### config.mk
export PLATFORM = ihp-sg13g2
export DESIGN_NAME = adsr_env
export DESIGN_NICKNAME = d
export VERILOG_FILES = /design/src/rtl/adsr_env.sv
export SDC_FILE = /design/constraint.sdc
export NUM_CORES = 1
export LEC_CHECK = 0
export BUFFER_PORTS_ARGS = -buffer_cell sg13g2_buf_4
export CORE_MARGIN = 35
export CORE_UTILIZATION = 61
export DETAILED_ROUTE_END_ITERATION = 6
export PLACE_DENSITY_LB_ADDON = 0.08
export SLEW_MARGIN = 20
export SYNTH_ARGS = -nofsm -noshare
export SYNTH_HDL_FRONTEND = slang
export SYNTH_SLANG_ARGS = --single-unit
export TNS_END_PERCENT = 100
### constraint.sdc
create_clock -name clk -period 4.24 [get_ports clk]
set_input_delay 0.848 -clock clk [delete_from_list [all_inputs] [get_ports clk]]
set_output_delay 0.848 -clock clk [all_outputs]
set_load 0.01 [all_outputs]
### src/rtl/adsr_env.sv
// ============================================================================
// adsr_env -- parametrised ADSR envelope generator for the synth voice path.
//
// Purpose:
//   Produces a registered envelope level (OUTVALUE) that climbs during
//   ATTACK, falls to the sustain level during DECAY, holds in SUSTAIN while
//   the gate (START) is high and falls to zero in RELEASE once it drops.
//   Each stage advances one level step every <stage interval>+1 cycles.
//
// Parameters:
//   OUT_W   envelope level width, MAX = 2**OUT_W - 1
//   INT_W   width of the stage intervals and of the tick counter
//   RETRIG  0: a gate rise restarts attack from 0; 1: legato, attack resumes
//           from the current level
//
// Optional build macro:
//   ADSR_ENV_HOLD_EN  adds H_INTERVAL and a HOLD stage (STAGE=5) that keeps
//                     MAX for H_INTERVAL+1 cycles between ATTACK and DECAY.
//
// Ports:
//   clk         in   clock, rising edge
//   rst         in   synchronous active-high reset
//   A_INTERVAL  in   attack cycles per step minus 1
//   D_INTERVAL  in   decay cycles per step minus 1
//   SUS_LVL     in   sustain level
//   R_INTERVAL  in   release cycles per step minus 1
//   H_INTERVAL  in   hold length minus 1 (ADSR_ENV_HOLD_EN only)
//   START       in   gate, high while the note is held
//   OUTVALUE    out  envelope level (registered)
//   RUNNING     out  high whenever the generator is not IDLE
//   STAGE       out  0 IDLE, 1 ATTACK, 2 DECAY, 3 SUSTAIN, 4 RELEASE, 5 HOLD
//   DONE        out  one-cycle pulse on RELEASE -> IDLE
// ============================================================================
module adsr_env #(
    parameter int OUT_W  = 7,
    parameter int INT_W  = 32,
    parameter int RETRIG = 0
) (
    input  logic             clk,
    input  logic             rst,
    input  logic [INT_W-1:0] A_INTERVAL,
    input  logic [INT_W-1:0] D_INTERVAL,
    input  logic [OUT_W-1:0] SUS_LVL,
    input  logic [INT_W-1:0] R_INTERVAL,
`ifdef ADSR_ENV_HOLD_EN
    input  logic [INT_W-1:0] H_INTERVAL,
`endif
    input  logic             START,
    output logic [OUT_W-1:0] OUTVALUE,
    output logic             RUNNING,
    output logic [2:0]       STAGE,
    output logic             DONE
);

    typedef enum logic [2:0] {
        IDLE    = 3'd0,
        ATTACK  = 3'd1,
        DECAY   = 3'd2,
        SUSTAIN = 3'd3,
        RELEASE = 3'd4,
        HOLD    = 3'd5
    } state_t;

    localparam logic [OUT_W-1:0] MAX     = '1;
    localparam logic [OUT_W-1:0] ONE_LVL = {{(OUT_W-1){1'b0}}, 1'b1};
    localparam logic [INT_W-1:0] ONE_CNT = {{(INT_W-1){1'b0}}, 1'b1};

`ifdef ADSR_ENV_HOLD_EN
    localparam state_t ATTACK_DONE = HOLD;
`else
    localparam state_t ATTACK_DONE = DECAY;
`endif

    state_t           state_q, state_d;
    logic [OUT_W-1:0] out_q, out_d;
    logic [INT_W-1:0] cnt_q, cnt_d;
    logic             done_q, done_d;
    logic             start_q;
    logic             armed_q;

    logic [INT_W-1:0] cur_int;
    logic             tick;
    logic             rise;
    logic [OUT_W-1:0] lvl_inc;
    logic [OUT_W-1:0] lvl_dec;

    // armed_q only rises once START has been seen low, so a gate that is
    // already high while reset is applied cannot fake a rising edge after
    // reset is released.
    assign rise    = START & ~start_q & armed_q;
    assign lvl_inc = out_q + ONE_LVL;
    assign lvl_dec = out_q - ONE_LVL;

    always_comb begin
        cur_int = '0;
        case (state_q)
            ATTACK:  cur_int = A_INTERVAL;
            DECAY:   cur_int = D_INTERVAL;
            RELEASE: cur_int = R_INTERVAL;
`ifdef ADSR_ENV_HOLD_EN
            HOLD:    cur_int = H_INTERVAL;
`endif
            default: cur_int = '0;
        endcase
    end

    // Intervals are read live, so ">=" (not "==") makes a lowered interval
    // tick on the very next edge instead of waiting for the counter to wrap.
    assign tick = (cnt_q >= cur_int);

    always_comb begin
        state_d = state_q;
        out_d   = out_q;
        cnt_d   = tick ? '0 : (cnt_q + ONE_CNT);
        done_d  = 1'b0;

        case (state_q)
            IDLE: begin
                if (rise) begin
                    state_d = ATTACK;
                    if (RETRIG == 0) out_d = '0;
                end
            end

            ATTACK: begin
                if (!START) begin
                    state_d = RELEASE;
                end else if (out_q == MAX) begin
                    state_d = ATTACK_DONE;
                end else if (tick) begin
                    out_d = lvl_inc;
                    if (lvl_inc == MAX) state_d = ATTACK_DONE;
                end
            end

`ifdef ADSR_ENV_HOLD_EN
            HOLD: begin
                if (!START) begin
                    state_d = RELEASE;
                end else if (tick) begin
                    state_d = DECAY;
                end
            end
`endif

            DECAY: begin
                if (!START) begin
                    state_d = RELEASE;
                end else if (out_q <= SUS_LVL) begin
                    state_d = SUSTAIN;
                end else if (tick) begin
                    out_d = lvl_dec;
                    if (lvl_dec == SUS_LVL) state_d = SUSTAIN;
                end
            end

            SUSTAIN: begin
                if (!START) state_d = RELEASE;
            end

            RELEASE: begin
                if (rise) begin
                    state_d = ATTACK;
                    if (RETRIG == 0) out_d = '0;
                end else if (out_q == '0) begin
                    state_d = IDLE;
                    done_d  = 1'b1;
                end else if (tick) begin
                    out_d = lvl_dec;
                    if (lvl_dec == '0) begin
                        state_d = IDLE;
                        done_d  = 1'b1;
                    end
                end
            end

            default: begin
                state_d = IDLE;
                out_d   = '0;
            end
        endcase

        // Every state entry starts the stage timing afresh.
        if (state_d != state_q) cnt_d = '0;
    end

    always_ff @(posedge clk) begin
        if (rst) begin
            state_q <= IDLE;
            out_q   <= '0;
            cnt_q   <= '0;
            done_q  <= 1'b0;
            start_q <= 1'b0;
            armed_q <= ~START;
        end else begin
            state_q <= state_d;
            out_q   <= out_d;
            cnt_q   <= cnt_d;
            done_q  <= done_d;
            start_q <= START;
            armed_q <= armed_q | ~START;
        end
    end

    assign OUTVALUE = out_q;
    assign RUNNING  = (state_q != IDLE);
    assign STAGE    = state_q;
    assign DONE     = done_q;

endmodule

### ihp-sg13g2_excerpts/config.mk
# Some lines of ihp-sg13g2/config.mk
# A value set with ?= is a default, which the design's own settings replace.
export DONT_USE_CELLS += \
sg13g2_lgcp_1 \
sg13g2_sighold \
sg13g2_slgcp_1 \
sg13g2_dfrbp_2
export CORE_MARGIN ?= 17.5
export PLACE_DENSITY ?= 0.65
export MIN_ROUTING_LAYER    ?= Metal2
export MAX_ROUTING_LAYER    ?= Metal5
### ihp-sg13g2_excerpts/tech.lef
# Some lines of ihp-sg13g2/lef/sg13g2_tech.lef
LAYER Metal1
  TYPE ROUTING ;
  DIRECTION HORIZONTAL ;
  PITCH 0.42 ;
  WIDTH 0.16 ;
END Metal1
LAYER Metal2
  TYPE ROUTING ;
  DIRECTION VERTICAL ;
  PITCH 0.48 ;
  WIDTH 0.20 ;
END Metal2
LAYER Metal3
  TYPE ROUTING ;
  DIRECTION HORIZONTAL ;
  PITCH 0.42 ;
  WIDTH 0.20 ;
END Metal3
LAYER Metal4
  TYPE ROUTING ;
  DIRECTION VERTICAL ;
  PITCH 0.48 ;
  WIDTH 0.20 ;
END Metal4
LAYER Metal5
  TYPE ROUTING ;
  DIRECTION HORIZONTAL ;
  PITCH 0.42 ;
  WIDTH 0.20 ;
END Metal5
# Some lines of ihp-sg13g2/lef/sg13g2_stdcell.lef
SITE CoreSite
  CLASS CORE ;
  SIZE 0.48 BY 3.78 ;
END CoreSite
### ihp-sg13g2_excerpts/setRC.tcl
# Some lines of ihp-sg13g2/setRC.tcl
# Resistance in kohm and capacitance in pF, per um of wire. Final timing uses extracted values instead.
set_layer_rc -layer Metal2 -resistance 2.53519E-03 -capacitance 1.69121E-04
set_layer_rc -layer Metal3 -resistance 1.54329E-03 -capacitance 1.82832E-04
set_layer_rc -layer Metal4 -resistance 6.31424E-04 -capacitance 1.66454E-04
set_layer_rc -layer Metal5 -resistance 6.84051E-04 -capacitance 8.57431E-05
set_wire_rc -signal -resistance 2.07259E-03 -capacitance 1.73072E-04
set_wire_rc -clock -resistance 2.48603E-03 -capacitance 1.44812E-04
### ihp-sg13g2_excerpts/cells.lib
/* Parts of the Liberty data used for synthesis and timing (excerpt, values as in the source).
   Cells: for some kinds of gate, the type with the most instances after synthesis of the first run.
   It also covers part of the worst setup path after layout of the first run. Delay tables are given
   for some arcs of that path, cut to the rows and columns near its slews and loads. Where several
   tables fit an arc's edges, the slowest sets its delay; tables that set no delay on this path are
   left out. The other tables are samples, cut to their first index points. Other cells, attributes
   and tables are omitted. */
/* ihp-sg13g2/lib/sg13g2_stdcell_typ_1p20V_25C.lib */
library (sg13g2_stdcell_typ_1p20V_25C) {
  delay_model : table_lookup;
  capacitive_load_unit (1,pf);
  leakage_power_unit : "1pW";
  time_unit : "1ns";
  voltage_unit : "1V";
  nom_temperature : 25;
  nom_voltage : 1.2;
  operating_conditions (sg13g2_stdcell_typ_1p20V_25C) {
    process : 1;
    temperature : 25;
    voltage : 1.2;
  }
  power_lut_template (POWER_7x7ds1) {
    variable_1 : input_transition_time;
    variable_2 : total_output_net_capacitance;
  }
  lu_table_template (TIMING_DELAY_7x7ds1) {
    variable_1 : input_net_transition;
    variable_2 : total_output_net_capacitance;
  }
  power_lut_template (passive_POWER_7x1ds1) {
    variable_1 : input_transition_time;
  }
  cell (sg13g2_a221oi_1) {
    area : 14.5152;
    pin (Y) {
      direction : "output";
      function : "!((A1*A2)+(B1*B2)+C1)";
      timing () {
        related_pin : "B1";
        timing_sense : negative_unate;
        timing_type : combinational;
        when : "(A1 * !A2 * B2 * !C1)";
        cell_rise (TIMING_DELAY_7x7ds1) {
          index_1 ("0.0186, 0.0966");
          index_2 ("0.0234, 0.039");
          values ( \
            "0.296232, 0.433787", \
            "0.32595, 0.464102" \
          );
        }
      }
    }
    pin (A1) {
      direction : "input";
      capacitance : 0.00296655;
    }
    pin (A2) {
      direction : "input";
      capacitance : 0.00300247;
    }
    pin (B1) {
      direction : "input";
      capacitance : 0.00292453;
    }
    pin (B2) {
      direction : "input";
      capacitance : 0.00302059;
    }
    pin (C1) {
      direction : "input";
      capacitance : 0.0028559;
    }
  }
  cell (sg13g2_dfrbpq_1) {
    area : 48.9888;
    cell_leakage_power : 510.516;
    pin (Q) {
      direction : "output";
      function : "IQ";
    }
    pin (CLK) {
      direction : "input";
      capacitance : 0.00276968;
      internal_power () {
        rise_power (passive_POWER_7x1ds1) {
          index_1 ("0.0186, 0.0966, 0.174");
          values ( \
            "0.0110468, 0.0106605, 0.0106869" \
          );
        }
      }
    }
    pin (D) {
      direction : "input";
      capacitance : 0.00141962;
    }
    pin (RESET_B) {
      direction : "input";
      capacitance : 0.00508666;
    }
    ff (IQ,IQN) {
      clear : "RESET_B'";
      clocked_on : "CLK";
      next_state : "D";
    }
  }
  cell (sg13g2_nand2_1) {
    area : 7.2576;
    cell_leakage_power : 81.2456;
    pin (Y) {
      direction : "output";
      function : "!(A*B)";
    }
    pin (A) {
      direction : "input";
      capacitance : 0.00288593;
    }
    pin (B) {
      direction : "input";
      capacitance : 0.00297812;
    }
  }
  cell (sg13g2_nand4_1) {
    area : 10.8864;
    pin (Y) {
      direction : "output";
      function : "!(A*B*C*D)";
      timing () {
        related_pin : "B";
        timing_sense : negative_unate;
        timing_type : combinational;
        cell_fall (TIMING_DELAY_7x7ds1) {
          index_1 ("0.3294, 0.6408");
          index_2 ("0.0234, 0.039, 0.0648");
          values ( \
            "0.366828, 0.495835, 0.701153", \
            "0.458491, 0.602686, 0.821321" \
          );
        }
      }
    }
    pin (A) {
      direction : "input";
      capacitance : 0.00287103;
    }
    pin (B) {
      direction : "input";
      capacitance : 0.00301034;
    }
    pin (C) {
      direction : "input";
      capacitance : 0.00302907;
    }
    pin (D) {
      direction : "input";
      capacitance : 0.00299934;
    }
  }
  cell (sg13g2_nor2_1) {
    area : 7.2576;
    cell_leakage_power : 82.9235;
    pin (Y) {
      direction : "output";
      function : "!(A+B)";
      internal_power () {
        related_pin : "B";
        rise_power (POWER_7x7ds1) {
          index_1 ("0.0186, 0.0966, 0.174");
          index_2 ("0.001, 0.0234");
          values ( \
            "0.00214703, 0.00254861", \
            "0.00206685, 0.00230515", \
            "0.00221496, 0.00228389" \
          );
        }
      }
    }
    pin (A) {
      direction : "input";
      capacitance : 0.00304068;
    }
    pin (B) {
      direction : "input";
      capacitance : 0.00291906;
    }
  }
  cell (sg13g2_nor3_1) {
    area : 9.072;
    pin (Y) {
      direction : "output";
      function : "!(A+B+C)";
      timing () {
        related_pin : "B";
        timing_sense : negative_unate;
        timing_type : combinational;
        cell_rise (TIMING_DELAY_7x7ds1) {
          index_1 ("0.0186, 0.0966");
          index_2 ("0.001, 0.0234, 0.039");
          values ( \
            "0.0713288, 0.270165, 0.406929", \
            "0.0964829, 0.298894, 0.436026" \
          );
        }
      }
    }
    pin (A) {
      direction : "input";
      capacitance : 0.00301098;
    }
    pin (B) {
      direction : "input";
      capacitance : 0.00302226;
    }
    pin (C) {
      direction : "input";
      capacitance : 0.00289876;
    }
  }
  cell (sg13g2_o21ai_1) {
    area : 9.072;
    pin (Y) {
      direction : "output";
      function : "!((A1+A2)*B1)";
      timing () {
        related_pin : "A1";
        timing_sense : negative_unate;
        timing_type : combinational;
        cell_fall (TIMING_DELAY_7x7ds1) {
          index_1 ("0.0966, 0.174");
          index_2 ("0.001, 0.0234");
          values ( \
            "0.0732122, 0.176555", \
            "0.089886, 0.206298" \
          );
        }
      }
    }
    pin (A1) {
      direction : "input";
      capacitance : 0.00337155;
    }
    pin (A2) {
      direction : "input";
      capacitance : 0.0033406;
    }
    pin (B1) {
      direction : "input";
      capacitance : 0.00320963;
    }
  }
}
After elaboration in Yosys (flattened, before gate mapping)
Cells that the tools add are included.
- register bits after elaboration: 45
- latch bits: 0
- bits in writable memories: 0
- memory bits (read-only): 0
- bits of input ports: 106
- output and inout port bits: 12
- word-level logic and storage cells: 70
- memories kept: 0
- add/sub/neg operators: 3
- $mul: 0
- div/mod/pow operators: 0
- order comparisons: 2
- equal/unequal tests: 15
- shift-type cells: 0
- muxes and demuxes: 30
- bitwise gates (word level): 7
- reduce and logical (&&, ||, !) cells: 7
- operators with widths (cell ; count):
    one-hot mux 32 bit (3 select lines) ; 1
    2-to-1 mux 7 bit ; 9
    2-to-1 mux 3 bit ; 14
    one-hot mux 7 bit (5 select lines) ; 1
    adder 32 x 1 -> 32 bit, second input constant ; 1
    >= comparator 32 bit ; 1
    one-hot mux 3 bit (5 select lines) ; 1
    == test 7 bit, second input constant ; 2
    zero test 7 bit ; 2
    inequality test 2 bit, second input constant ; 6
    AND reduction 8 bit ; 1
    adder 7 x 1 -> 7 bit, second input constant ; 1
    == test 7 bit ; 1
    <= comparator 7 bit ; 1
    subtractor 7 x 1 -> 7 bit, second input constant ; 1
    == test 3 x 2 -> 1 bit, second input constant ; 2
    OR reduction 3 bit ; 2
    2-to-1 mux 1 bit ; 4
    inverter 1 bit ; 4
    == test 3 x 1 -> 1 bit, second input constant ; 1
    == test 3 bit, second input constant ; 1
    zero test 3 bit ; 1
    inequality test 3 bit ; 1
    inequality test 3 bit, second input constant ; 1
    3 further kinds ; 4

Longest topological paths before layout
Gate-level depths: netlist of the first run.
- word-level depth: 9
- mapped depth: 18
- depth with buffers taken out: 11

Least setup slack after synthesis of the first run
Ideal clock, no wire load.
- path type: input to register
- start: input R_INTERVAL[7]
- end: register out_q[1], in the netlist OUTVALUE[1]
- setup time: 0.139 ns
- arrival: 2.265 ns
- required time: 4.101 ns
- path slack: 1.837 ns
- stages on the path: 12
- path buffers: 2
- path through: and2_1 a221oi_1 a221oi_1 or4_1 or4_1 o21ai_1 a221oi_1 buf_2 buf_4 nor2_1 nand2_1 a221oi_1
- longest elaborated chain between the ends: 6
- elaborated cells between the ends (all ways): 10
- those cells by class: order compare: 1; eq/ne: 1; mux: 7; reduce/logical: 1
- ends and longest elaborated chain (item ; RTL line ; text):
    from (decl) ; 44 ; input logic [INT_W-1:0] R_INTERVAL,
    one-hot mux 32 bit (3 select lines) (*) ; 96 ; case (state_q)
    >= comparator 32 bit (*) ; 109 ; assign tick = (cnt_q >= cur_int);
    2-to-1 mux 7 bit ; n/a ;
    2-to-1 mux 7 bit (on tied branches) (2 in a row) ; n/a ;
    one-hot mux 7 bit (5 select lines) ; n/a ;
    to (signal assigned) ; 197 ; out_q <= out_d;
    to (decl) ; 75 ; logic [OUT_W-1:0] out_q, out_d;
Every way passes the cells marked *; elsewhere a longest branch is shown, timed or not. The select of a mux whose other input is x is not followed.
A chain may end at the register's enable or synchronous reset.

Worst setup path after layout of the first run
- start: register state_q[0], in the netlist STAGE[0]
- end: register cnt_q[31]
- longest elaborated chain between the ends: 9
- elaborated cells between the ends (all ways): 24
- those cells by class: order compare: 1; eq/ne: 5; mux: 16; reduce/logical: 2
- ends and longest elaborated chain (item ; RTL line ; text):
    from (decl) ; 74 ; state_t state_q, state_d;
    from (signal assigned) ; 196 ; state_q <= state_d;
    == test 3 bit (tied with other cells) ; 96, 117 ;
    one-hot mux 32 bit (3 select lines) ; 96 ;
    >= comparator 32 bit ; 109 ;
    2-to-1 mux 3 bit (on tied branches) ; 168, 130, 151 ;
    2-to-1 mux 3 bit (on tied branches) ; 165, 128, 149 ;
    2-to-1 mux 3 bit (on tied branches) ; 162, 126, 147 ;
    one-hot mux 3 bit (5 select lines) ; 117 ; case (state_q)
    inequality test 3 bit ; 184 ; if (state_d != state_q) cnt_d = '0;
    OR reduction 3 bit (no line) (*) ; n/a ;
    to (signal assigned) ; 198 ; cnt_q <= cnt_d;
    to (decl) ; 76 ; logic [INT_W-1:0] cnt_q, cnt_d;
Every way passes the cells marked *; elsewhere a longest branch is shown, timed or not.

The excerpt's cells in the synthesized netlist of the first run
- cells by type (cell ; count ; area (um^2)):
    nor2_1 ; 55 ; 399.2
    nand2_1 ; 52 ; 377.4
    dfrbpq_1 ; 45 ; 2204.5
    o21ai_1 ; 36 ; 326.6
    a221oi_1 ; 19 ; 275.8
    nand4_1 ; 14 ; 152.4
    nor3_1 ; 13 ; 117.9
    other types (26) ; 390 ; 4056.0
    total ; 624 ; 7909.8

Slew, load and delay along the final worst setup path of the first run
Extracted parasitics: loads include the wires, and delays are computed at the effective capacitance, not at the whole load.
- path type: register to register
- launch clock arrival: 0.2282 ns
- arc by arc (cell ; pins ; edge in and out ; input wire delay (ns) ; slew at the input (ns) ; fanout ; load (pF) ; cell delay (ns)):
    dfrbpq_1 ; CLK->Q ; rise->rise ; 0.0000 ; 0.0524 ; 7 ; 0.0301 ; 0.2564
    nor2b_1 ; B_N->Y ; rise->rise ; 0.0002 ; 0.1275 ; 7 ; 0.0296 ; 0.2809
    and2_1 ; B->X ; rise->rise ; 0.0002 ; 0.2548 ; 7 ; 0.0400 ; 0.2566
    buf_1 ; A->X ; rise->rise ; 0.0004 ; 0.1699 ; 6 ; 0.0308 ; 0.1900
    a221oi_1 ; A2->Y ; rise->fall ; 0.0005 ; 0.1320 ; 4 ; 0.0172 ; 0.1777
    a221oi_1 ; A2->Y ; fall->rise ; 0.0002 ; 0.1642 ; 2 ; 0.0077 ; 0.2280
    a221oi_1 ; C1->Y ; rise->fall ; 0.0000 ; 0.1695 ; 1 ; 0.0037 ; 0.0743
    nor3_1 ; B->Y ; fall->rise ; 0.0000 ; 0.0804 ; 1 ; 0.0094 ; 0.1672
    o21ai_1 ; A1->Y ; rise->fall ; 0.0001 ; 0.1537 ; 1 ; 0.0078 ; 0.1200
    a221oi_1 ; B1->Y ; fall->rise ; 0.0002 ; 0.0761 ; 5 ; 0.0284 ; 0.3616
    nand4_1 ; B->Y ; rise->fall ; 0.0006 ; 0.4051 ; 8 ; 0.0533 ; 0.6370
    buf_1 ; A->X ; fall->fall ; 0.0008 ; 0.6134 ; 8 ; 0.0400 ; 0.2700
    a21oi_1 ; B1->Y ; fall->rise ; 0.0005 ; 0.1334 ; 1 ; 0.0036 ; 0.0970
- arrival: 3.3488 ns
- required time: 4.3296 ns
- path slack: 0.9808 ns

==> results of run 1 <==
[critical path, cell delays in order, from the launching register on]
cell      delay, ps
dfrbpq_1        260
nor2b_1         280
and2_1          260
buf_1           190
a221oi_1        180
a221oi_1        230
a221oi_1         70
nor3_1          170
o21ai_1         120
a221oi_1        360
nand4_1         640
buf_1           270
a21oi_1         100
[through the flow]
step                      cell area [um2]  hold WS [ps]
after floorplan                      8230           278
after global placement               9760           298
after detailed placement             9760           295
final                                9910           319
after CTS                            9910           309
after global routing                 9910           319
[final cells by class]
type | instances | area share [%]
Sequential cell | 45 | 22.2
Tie cell | 45 | 3.30
Multi-Input combinational cell | 497 | 51.2
Clock inverter | 3 | 0.165
Inverter | 28 | 1.54
Clock buffer | 9 | 1.32
Timing Repair Buffer | 160 | 20.3
[report_power, final]
| group | switching, mW | internal, mW |
|---|---|---|
| registers | 0.00608 | 0.580 |
| logic | 0.0957 | 0.0965 |
| clock network | 0.101 | 0.0804 |
[registers in the layout (all words and copies together), names as in the netlist]
| signal | count |
|---|---|
| cnt_q | 32 |
| OUTVALUE | 7 |
| start_q | 1 |
| STAGE | 3 |
| DONE | 1 |
| armed_q | 1 |
[per-layer routing]
layer   vias to the layer above  routed length (um)  part of all wire [%]
Metal1                     2498                   -                     -
Metal2                     2296               10900                    50
Metal3                      212                9860                    45
Metal4                        2                1070                   4.9
Metal5                        -                  11                 0.050
[cell usage in the layout, fill, tap and decap left out, drive strengths merged, types with 18 or more instances in the layout]
cell type,synthesis,layout
o21ai,36,36
nand3,38,38
a22oi,26,26
a221oi,19,19
nor2b,26,26
xnor2,27,27
a21oi,45,45
nand3b,32,32
dfrbpq,45,45
buf,53,169
nor2,56,56
nand2,52,52
inv,28,31
xor2,18,18
tiehi,1,45
[final timing paths]
kind                  from   endpoint  slack [ps]  cells after the start
hold reg to reg    armed_q    armed_q         320                      2
setup / recovery  STAGE[0]  cnt_q[31]         980                     12
setup reg to reg  STAGE[0]  cnt_q[31]         980                     12
hold / removal     armed_q    armed_q         320                      2
[kinds of logic (layout without fill, tap and decap cells)]
kind of cell | count (synthesis) | in the layout
AND/OR/NAND/NOR | 312 | 312
AO/OA/AOI/OAI | 139 | 139
buffers and inverters | 81 | 200
XOR/XNOR | 45 | 45
flip-flops | 45 | 45
other | 1 | 45
multiplexers | 1 | 1
==> flow_summary.toml, run 1 <==
[run_status]
status = "finished, final reports clean"

[yosys]
synth_ff_type = "dfrbpq_1"
synth_cells = 624
synth.cell_area_mm2 = 0.00791
ys_seq_area_share_pct = 27.9
synth-warning-count = 1
synth_area_leaders = "dfrbpq_1 (28%), a21oi_1 (5.2%), nand3b_1 (5.1%)"
synth.area.mux_share_pct = 0.229
avgSynthCellArea_um2 = 12.7
synth_compound_area_share_pct = 18.4
synth_commonest_cells = "nor2_1 (55), nand2_1 (52), a21oi_1 (45), dfrbpq_1 (45), nand3_1 (38)"
yosysMostFrequentCell = "nor2_1"
synth_comb_area_leader = "simple AND/OR/NAND/NOR gates"
yosysUniqueCellTypes = 33
synth_top_cell_by_area = "dfrbpq_1"
synth-simple-area-share_pct = 37.2
synth-seq-cells = 45
synth_top_area_share_pct = 27.9
synthXorXnorAreaFrac_pct = 8.26

[clock_tree]
insertion_delay_ps = 230
cts_buffer_depth = 2
cts_hold_buf = 0
cts_root_buf = "buf_4"
cts.sinks = 45
htree_levels = 3
numCtsBuffers = 9
cts_setup_buffers = 0
cts_resized = 0
clk_pin_slew_ps = 50
cts_tree = "done"

[timing]
skew_ps = 11.4
fanout_violations = 0
setup_ws_ps = 981
setup_viol = 0
worstMarginPinSlew_ps = 613
drv_slew = 0
period_share_pct = 76.9
max_slew_margin_pct = 75.5
rsz0062_at_grt = "no"
period_needed_ps = 3260
final_hold_viol_count = 0
tns_ps = 0
fmax_mhz = 307

[finish]
diodes = 0
layout-drive-gt1-share_pct = 16.4
final_nets = 892
postLayoutCoreUtil_pct = 79.5
fillers = 536
final_cell_count_no_fill = 787
regArea_mm2 = 0.00220
synthToLayoutAreaGrowth_pct = 25.3
multi_input_comb_area_mm2 = 0.00507

[place]
place_inst = 775
dp_slack_ps = 974
port_buffers = 117
dpl.hpwl_mm = 18.6
routabilityCongestion = 0.572

[floorplan]
io_pins = 118
initial_core_util_pct = 63.4
die_h_um = 184
chipWidth_um = 184
row_count = 29
core_area_mm2 = 0.0125
tapCellCount = 0
die_area_mm2 = 0.0338

[setup_path]
required_ps = 4330
cp-end-kind = "flop"
crit_fanout = 8
cp_data_arrival_time_ps = 3350
start_kind = "flop"
crit_type = "reg2reg"

[routing]
routed_via_density = 6.36
wl_per_cell_um = 27.7
drt-total-wl_mm = 21.8
ant_nets = 0
drc = 0
initialDrtViolationCount = 297
firstDrtPassIters = 5
vias = 5008

[grt]
grtUsageTotal_pct = 8.42
grt_pass1_vias = 4959
busiest_layer = "Metal2"
use_metal2_pct = 20.7
antenna_found_initial = 0
grt_max_degree = 9
gr-usage-metal4_pct = 0.0776
grt.overflow.total = 0
grt_pass1_wl_mm = 33.2
grt_use_metal3_pct = 13.6

[power_and_ir_drop]
power_density_mw_per_mm2 = 96.9
ir_worst_vdd_mv = 1.79
leakagePower_nw = 226
finalPower_mw = 0.960

[min_path]
hp-class = "reg2reg"

[flow_run]
drv_cap = 0
Note: power is estimated with default switching activity, not from simulation.
==> inputs of run 2 (changes only) <==
Settings changed: ABC_AREA from default to 1, CORE_UTILIZATION 61 to 50.
Clock period 4.24 ns to 2.96 ns, I/O delays scaled along.
==> flow_summary.toml, run 2 <==
[yosys]
ys_seq_area_share_pct = 31.5
synth_cells = 602
synth_top_area_share_pct = 31.5
yosysMostFrequentCell = "nand2_1"
synth-simple-area-share_pct = 40.7
synth_comb_area_leader = "simple AND/OR/NAND/NOR gates"
synth_top_cell_by_area = "dfrbpq_1"
synth.cell_area_mm2 = 0.00699
synth_compound_area_share_pct = 14.0
synth_commonest_cells = "nand2_1 (109), nor2_1 (92), inv_1 (69)"
yosysUniqueCellTypes = 29
synth-warning-count = 1
synthXorXnorAreaFrac_pct = 5.40
synth.area.mux_share_pct = 0
synth_ff_type = "dfrbpq_1"
synth_area_leaders = "dfrbpq_1 (32%), nand2_1 (11%), nor2_1 (9.5%)"
avgSynthCellArea_um2 = 11.6
synth-seq-cells = 45

[grt]
grtUsageTotal_pct = 7.15
grt_pass1_wl_mm = 29.2
grt_pass1_vias = 4336
grt_max_degree = 9
antenna_found_initial = 0
grt.overflow.total = 0

[clock_tree]
clk_pin_slew_ps = 50
cts_tree = "done"
insertion_delay_ps = 230
htree_levels = 3
cts_root_buf = "buf_4"
cts.sinks = 45
cts_buffer_depth = 2
numCtsBuffers = 9

[place]
port_buffers = 117
dp_slack_ps = -8.09
dpl.hpwl_mm = 16.6
routabilityCongestion = 0.596

[power_and_ir_drop]
power_density_mw_per_mm2 = 156
ir_worst_vdd_mv = 3.11
leakagePower_nw = 307

[routing]
routed_via_density = 5.54
firstDrtPassIters = 4
initialDrtViolationCount = 259
drt-total-wl_mm = 19.1
ant_nets = 0
drc = 0
vias = 4332
wl_per_cell_um = 24.5

[timing]
setup_viol = 0
period_needed_ps = 2670
setup_ws_ps = 292
rsz0062_at_grt = "no"
max_slew_margin_pct = 89.3
final_hold_viol_count = 0
period_share_pct = 90.1
skew_ps = 5.25
worstMarginPinSlew_ps = 267
fmax_mhz = 375
whs_ps = 299
fanout_violations = 0
drv_slew = 0

[floorplan]
io_pins = 118
initial_core_util_pct = 52.2
die_h_um = 188
row_count = 30
core_area_mm2 = 0.0134
chipWidth_um = 188
tapCellCount = 0
die_area_mm2 = 0.0354

[finish]
largest_register = "cnt_q"
layout_common_cells = "buf_4 (127), nand2_1 (107), nor2_1 (90), inv_1 (71), tiehi (45)"
final_nets = 887
diodes = 0
synthToLayoutAreaGrowth_pct = 32.1
layout-drive-gt1-share_pct = 19.4
layout_commonest_cell = "buf_4"
largest_reg_flops = 32

[setup_path]
cp_data_arrival_time_ps = 2770
cp-end-kind = "flop"
required_ps = 3060
reg2reg_depth = 26
start_kind = "flop"
crit_type = "reg2reg"
crit_fanout = 8

[flow_run]
drv_cap = 0

[min_path]
hp-class = "reg2reg"
min_path_cells = 2

[run_status]
status = "finished, final reports clean"
## run 2: cell types whose count changed after synthesis, sizes merged, moves of 12 or more
cell | before | now
inv | 28 | 69
buf | 53 | 24
and2 | 17 | 5
and3 | 17 | 5
nor2 | 56 | 94
xor2 | 18 | 1
nand2 | 52 | 112
nand3b | 32 | 3
## run 2: kinds of logic (layout without fill, tap and decap cells)
| logic type | Yosys count | after routing |
|---|---|---|
| AOI/OAI and AO/OA | 95 | 95 |
| xor gates and xnor gates | 26 | 26 |
| buffers and inverters | 93 | 229 |
| DFF | 45 | 45 |
| other | 1 | 45 |
| and+or+nand+nor | 342 | 342 |
## run 2: where the power goes
part	internal [mW]	switching, mW
Sequential	0.841	0.0157
Clock	0.115	0.141
Combinational	0.164	0.162
## run 2: critical path, stage by stage, from the launching register on
cell      delay [ps]
dfrbpq_1         200
inv_1             90
nand2_1          120
nor2_1            90
buf_2            150
inv_1            170
buf_1            150
nor2b_1           80
a221oi_1          70
or2_1            140
nand2_1           40
nand2_1           50
nand2_1           40
nand2_1           90
nand2_1           50
nand2_1           60
nand2_1           60
nand2_2           90
nand3_1           60
nand2_1           70
nor2b_1          100
nor2_1            60
nor2_1            60
nand2_1          100
buf_8            110
buf_1            140
nor2_1            80
## run 2: final timing paths
path | endpoint | start | slack (ps)
max reg2reg | cnt_q[17] | STAGE[2] | 290
min | armed_q | armed_q | 300
max | cnt_q[17] | STAGE[2] | 290
min reg2reg | armed_q | armed_q | 300
## run 2: timing repair
action | in CTS | in global routing
hold buffers | 0 | 0
setup buffers | 0 | 2
gates resized for setup | 1 | 7
pin swaps | 0 | 1
endpoints found under the setup margin | 5 | 31
## run 2: cell type report
type / count / area [um2]
Multi-Input combinational cell: 463 / 4220
Sequential cell: 45 / 2210
Clock inverter: 3 / 16.3
Timing Repair Buffer: 148 / 1960
Fill cell: 729 / 4150
Tie cell: 45 / 327
Clock buffer: 9 / 131
Inverter: 69 / 377
## run 2: through the flow
| stage | power [mW] | cells | utilization (%) | cell area (um2) | TNS, ps |
|---|---|---|---|---|---|
| finish | 1.44 | 782 | 69.0 | 9240 | 0 |
| global route | 1.51 | 782 | 69.0 | 9240 | 0 |
| CTS | 1.45 | 780 | 68.7 | 9200 | 0 |
| detailed placement | 1.19 | 768 | 67.6 | 9050 | -14.0 |
| global placement | 1.18 | 768 | 67.6 | 9050 | 0 |
| floorplan | 1.04 | 646 | - | 7310 | 0 |
## run 2: per-layer routing
| metal | global-route usage (%) | wire (um) | up-vias |
|---|---|---|---|
| Metal3 | 11.5 | 8540 | 127 |
| Metal5 | 0 | 38 | - |
| Metal2 | 17.8 | 9710 | 1881 |
| Metal4 | 0 | 828 | 2 |
| Metal1 | - | - | 2322 |
==> inputs of run 3 (changes only) <==
Settings changed: CORE_UTILIZATION 50 to 59.
Clock period 2.96 ns to 3.1 ns, I/O delays scaled along.
==> flow_summary.toml, run 3 (synthesis gave the netlist of run 2 again) <==
[run_status]
status = "finished, final reports clean"

[floorplan]
die_area_mm2 = 0.0320
tapCellCount = 0
io_pins = 118
core_area_mm2 = 0.0115
initial_core_util_pct = 60.9
die_h_um = 179
chipWidth_um = 179
row_count = 28

[setup_path]
crit_type = "reg2reg"
required_ps = 3200
cp-end-kind = "flop"
crit_fanout = 8
cp_data_arrival_time_ps = 2920
start_kind = "flop"
crit_start = "STAGE[2]"
r2r_start = "STAGE[2]"

[timing]
period_needed_ps = 2820
setup_viol = 0
rsz0062_at_grt = "no"
fmax_mhz = 354
skew_ps = 9.76
worstMarginPinSlew_ps = 284
period_share_pct = 91.0
fanout_violations = 0
tns_ps = 0
whs_ps = 317
max_slew_margin_pct = 88.7
drv_slew = 0
final_hold_viol_count = 0

[routing]
wl_metal3_mm = 8.68
ant_nets = 0
drt-total-wl_mm = 19.4
vias = 4471
dr_wl_metal4_um = 957
drc = 0
metal2_length_mm = 9.73
wl_per_cell_um = 24.8
initialDrtViolationCount = 268
firstDrtPassIters = 4
routed_via_density = 5.73

[power_and_ir_drop]
leakagePower_nw = 201
power_density_mw_per_mm2 = 149
ir_worst_vdd_mv = 2.20
finalPower_mw = 1.37

[place]
dpl.hpwl_mm = 16.6
place_inst = 768
port_buffers = 117
routabilityCongestion = 0.591

[clock_tree]
cts_root_buf = "buf_4"
cts_buffer_depth = 2
cts_setup_buffers = 0
cts_hold_buf = 0
cts.sinks = 45
insertion_delay_ps = 240
htree_levels = 3
clk_pin_slew_ps = 50
numCtsBuffers = 9
cts_tree = "done"

[finish]
largest_reg_flops = 32
final_nets = 885
layout_commonest_cell = "buf_4"
layout-drive-gt1-share_pct = 18.5
diodes = 0
final_cell_count_no_fill = 780
largest_register = "cnt_q"
synthToLayoutAreaGrowth_pct = 31.4
layout_common_cells = "buf_4 (126), nand2_1 (106), nor2_1 (91), inv_1 (72)"
fillers = 534

[flow_run]
drv_cap = 0

[min_path]
hp-class = "reg2reg"
hp-start = "armed_q"

[grt]
grt.overflow.total = 0
grt_pass1_wl_mm = 28.6
grtUsageTotal_pct = 7.96
antenna_found_initial = 0
grt_pass1_vias = 4330
grt_max_degree = 9
## run 3: final cells by class
type                       count  area, um2  area share (%)
clock buffer                   9        131            1.42
clock inverter                 3       16.3           0.178
inverter                      69        376            4.09
multi-input combinational    463       4220            45.9
sequential                    45       2200            24.0
tie                           45        327            3.55
timing repair buffer         146       1920            20.8
## run 3: what timing repair did
item / in CTS / in global routing
endpoints found under the hold margin: 0 / 0
endpoints found under the setup margin: 0 / 32
resized for setup: 0 / 5
## run 3: per-stage QoR
stage | setup slack [ps] | utilization [%] | area [um2]
after floorplan | 627 | - | 7310
after global placement | 239 | 78.6 | 9030
after detailed placement | 135 | 78.6 | 9030
after CTS | 118 | 79.9 | 9180
after global routing | 18.2 | 80.1 | 9190
final | 279 | 80.1 | 9190
## run 3: routing by layer
layer	vias up	part of all wire, %	global-route usage (%)
Metal1	2321	-	-
Metal3	155	45	12.7
Metal5	-	0.098	0
Metal2	1993	50	19.5
Metal4	2	4.9	0.419
## run 3: path summary, 6_finish.rpt
path         depth (start not counted)        to  slack, ps
max                                 21  cnt_q[0]        280
min                                  2   armed_q        320
min reg2reg                          2   armed_q        320
max reg2reg                         21  cnt_q[0]        280
## run 3: power by group
part	internal, mW	switching [mW]
combinational	0.151	0.155
clock	0.110	0.135
sequential	0.803	0.0153
total	1.06	0.305
## run 3: critical path, stage by stage, from the launching register on
cell and delay, ps:
dfrbpq_1 250, inv_1 120, nor3_1 130, buf_2 160, buf_2 150, buf_1 210, a221oi_1 140, inv_1 80
o21ai_1 100, nand2b_1 70, a21o_1 120, a21oi_1 60, nor2_1 180, nand2_2 140, nand3_1 60, nand2_1 70
nor2b_1 90, nor2_1 50, nor2_1 90, nand2_2 160, buf_1 180, nor2_1 90
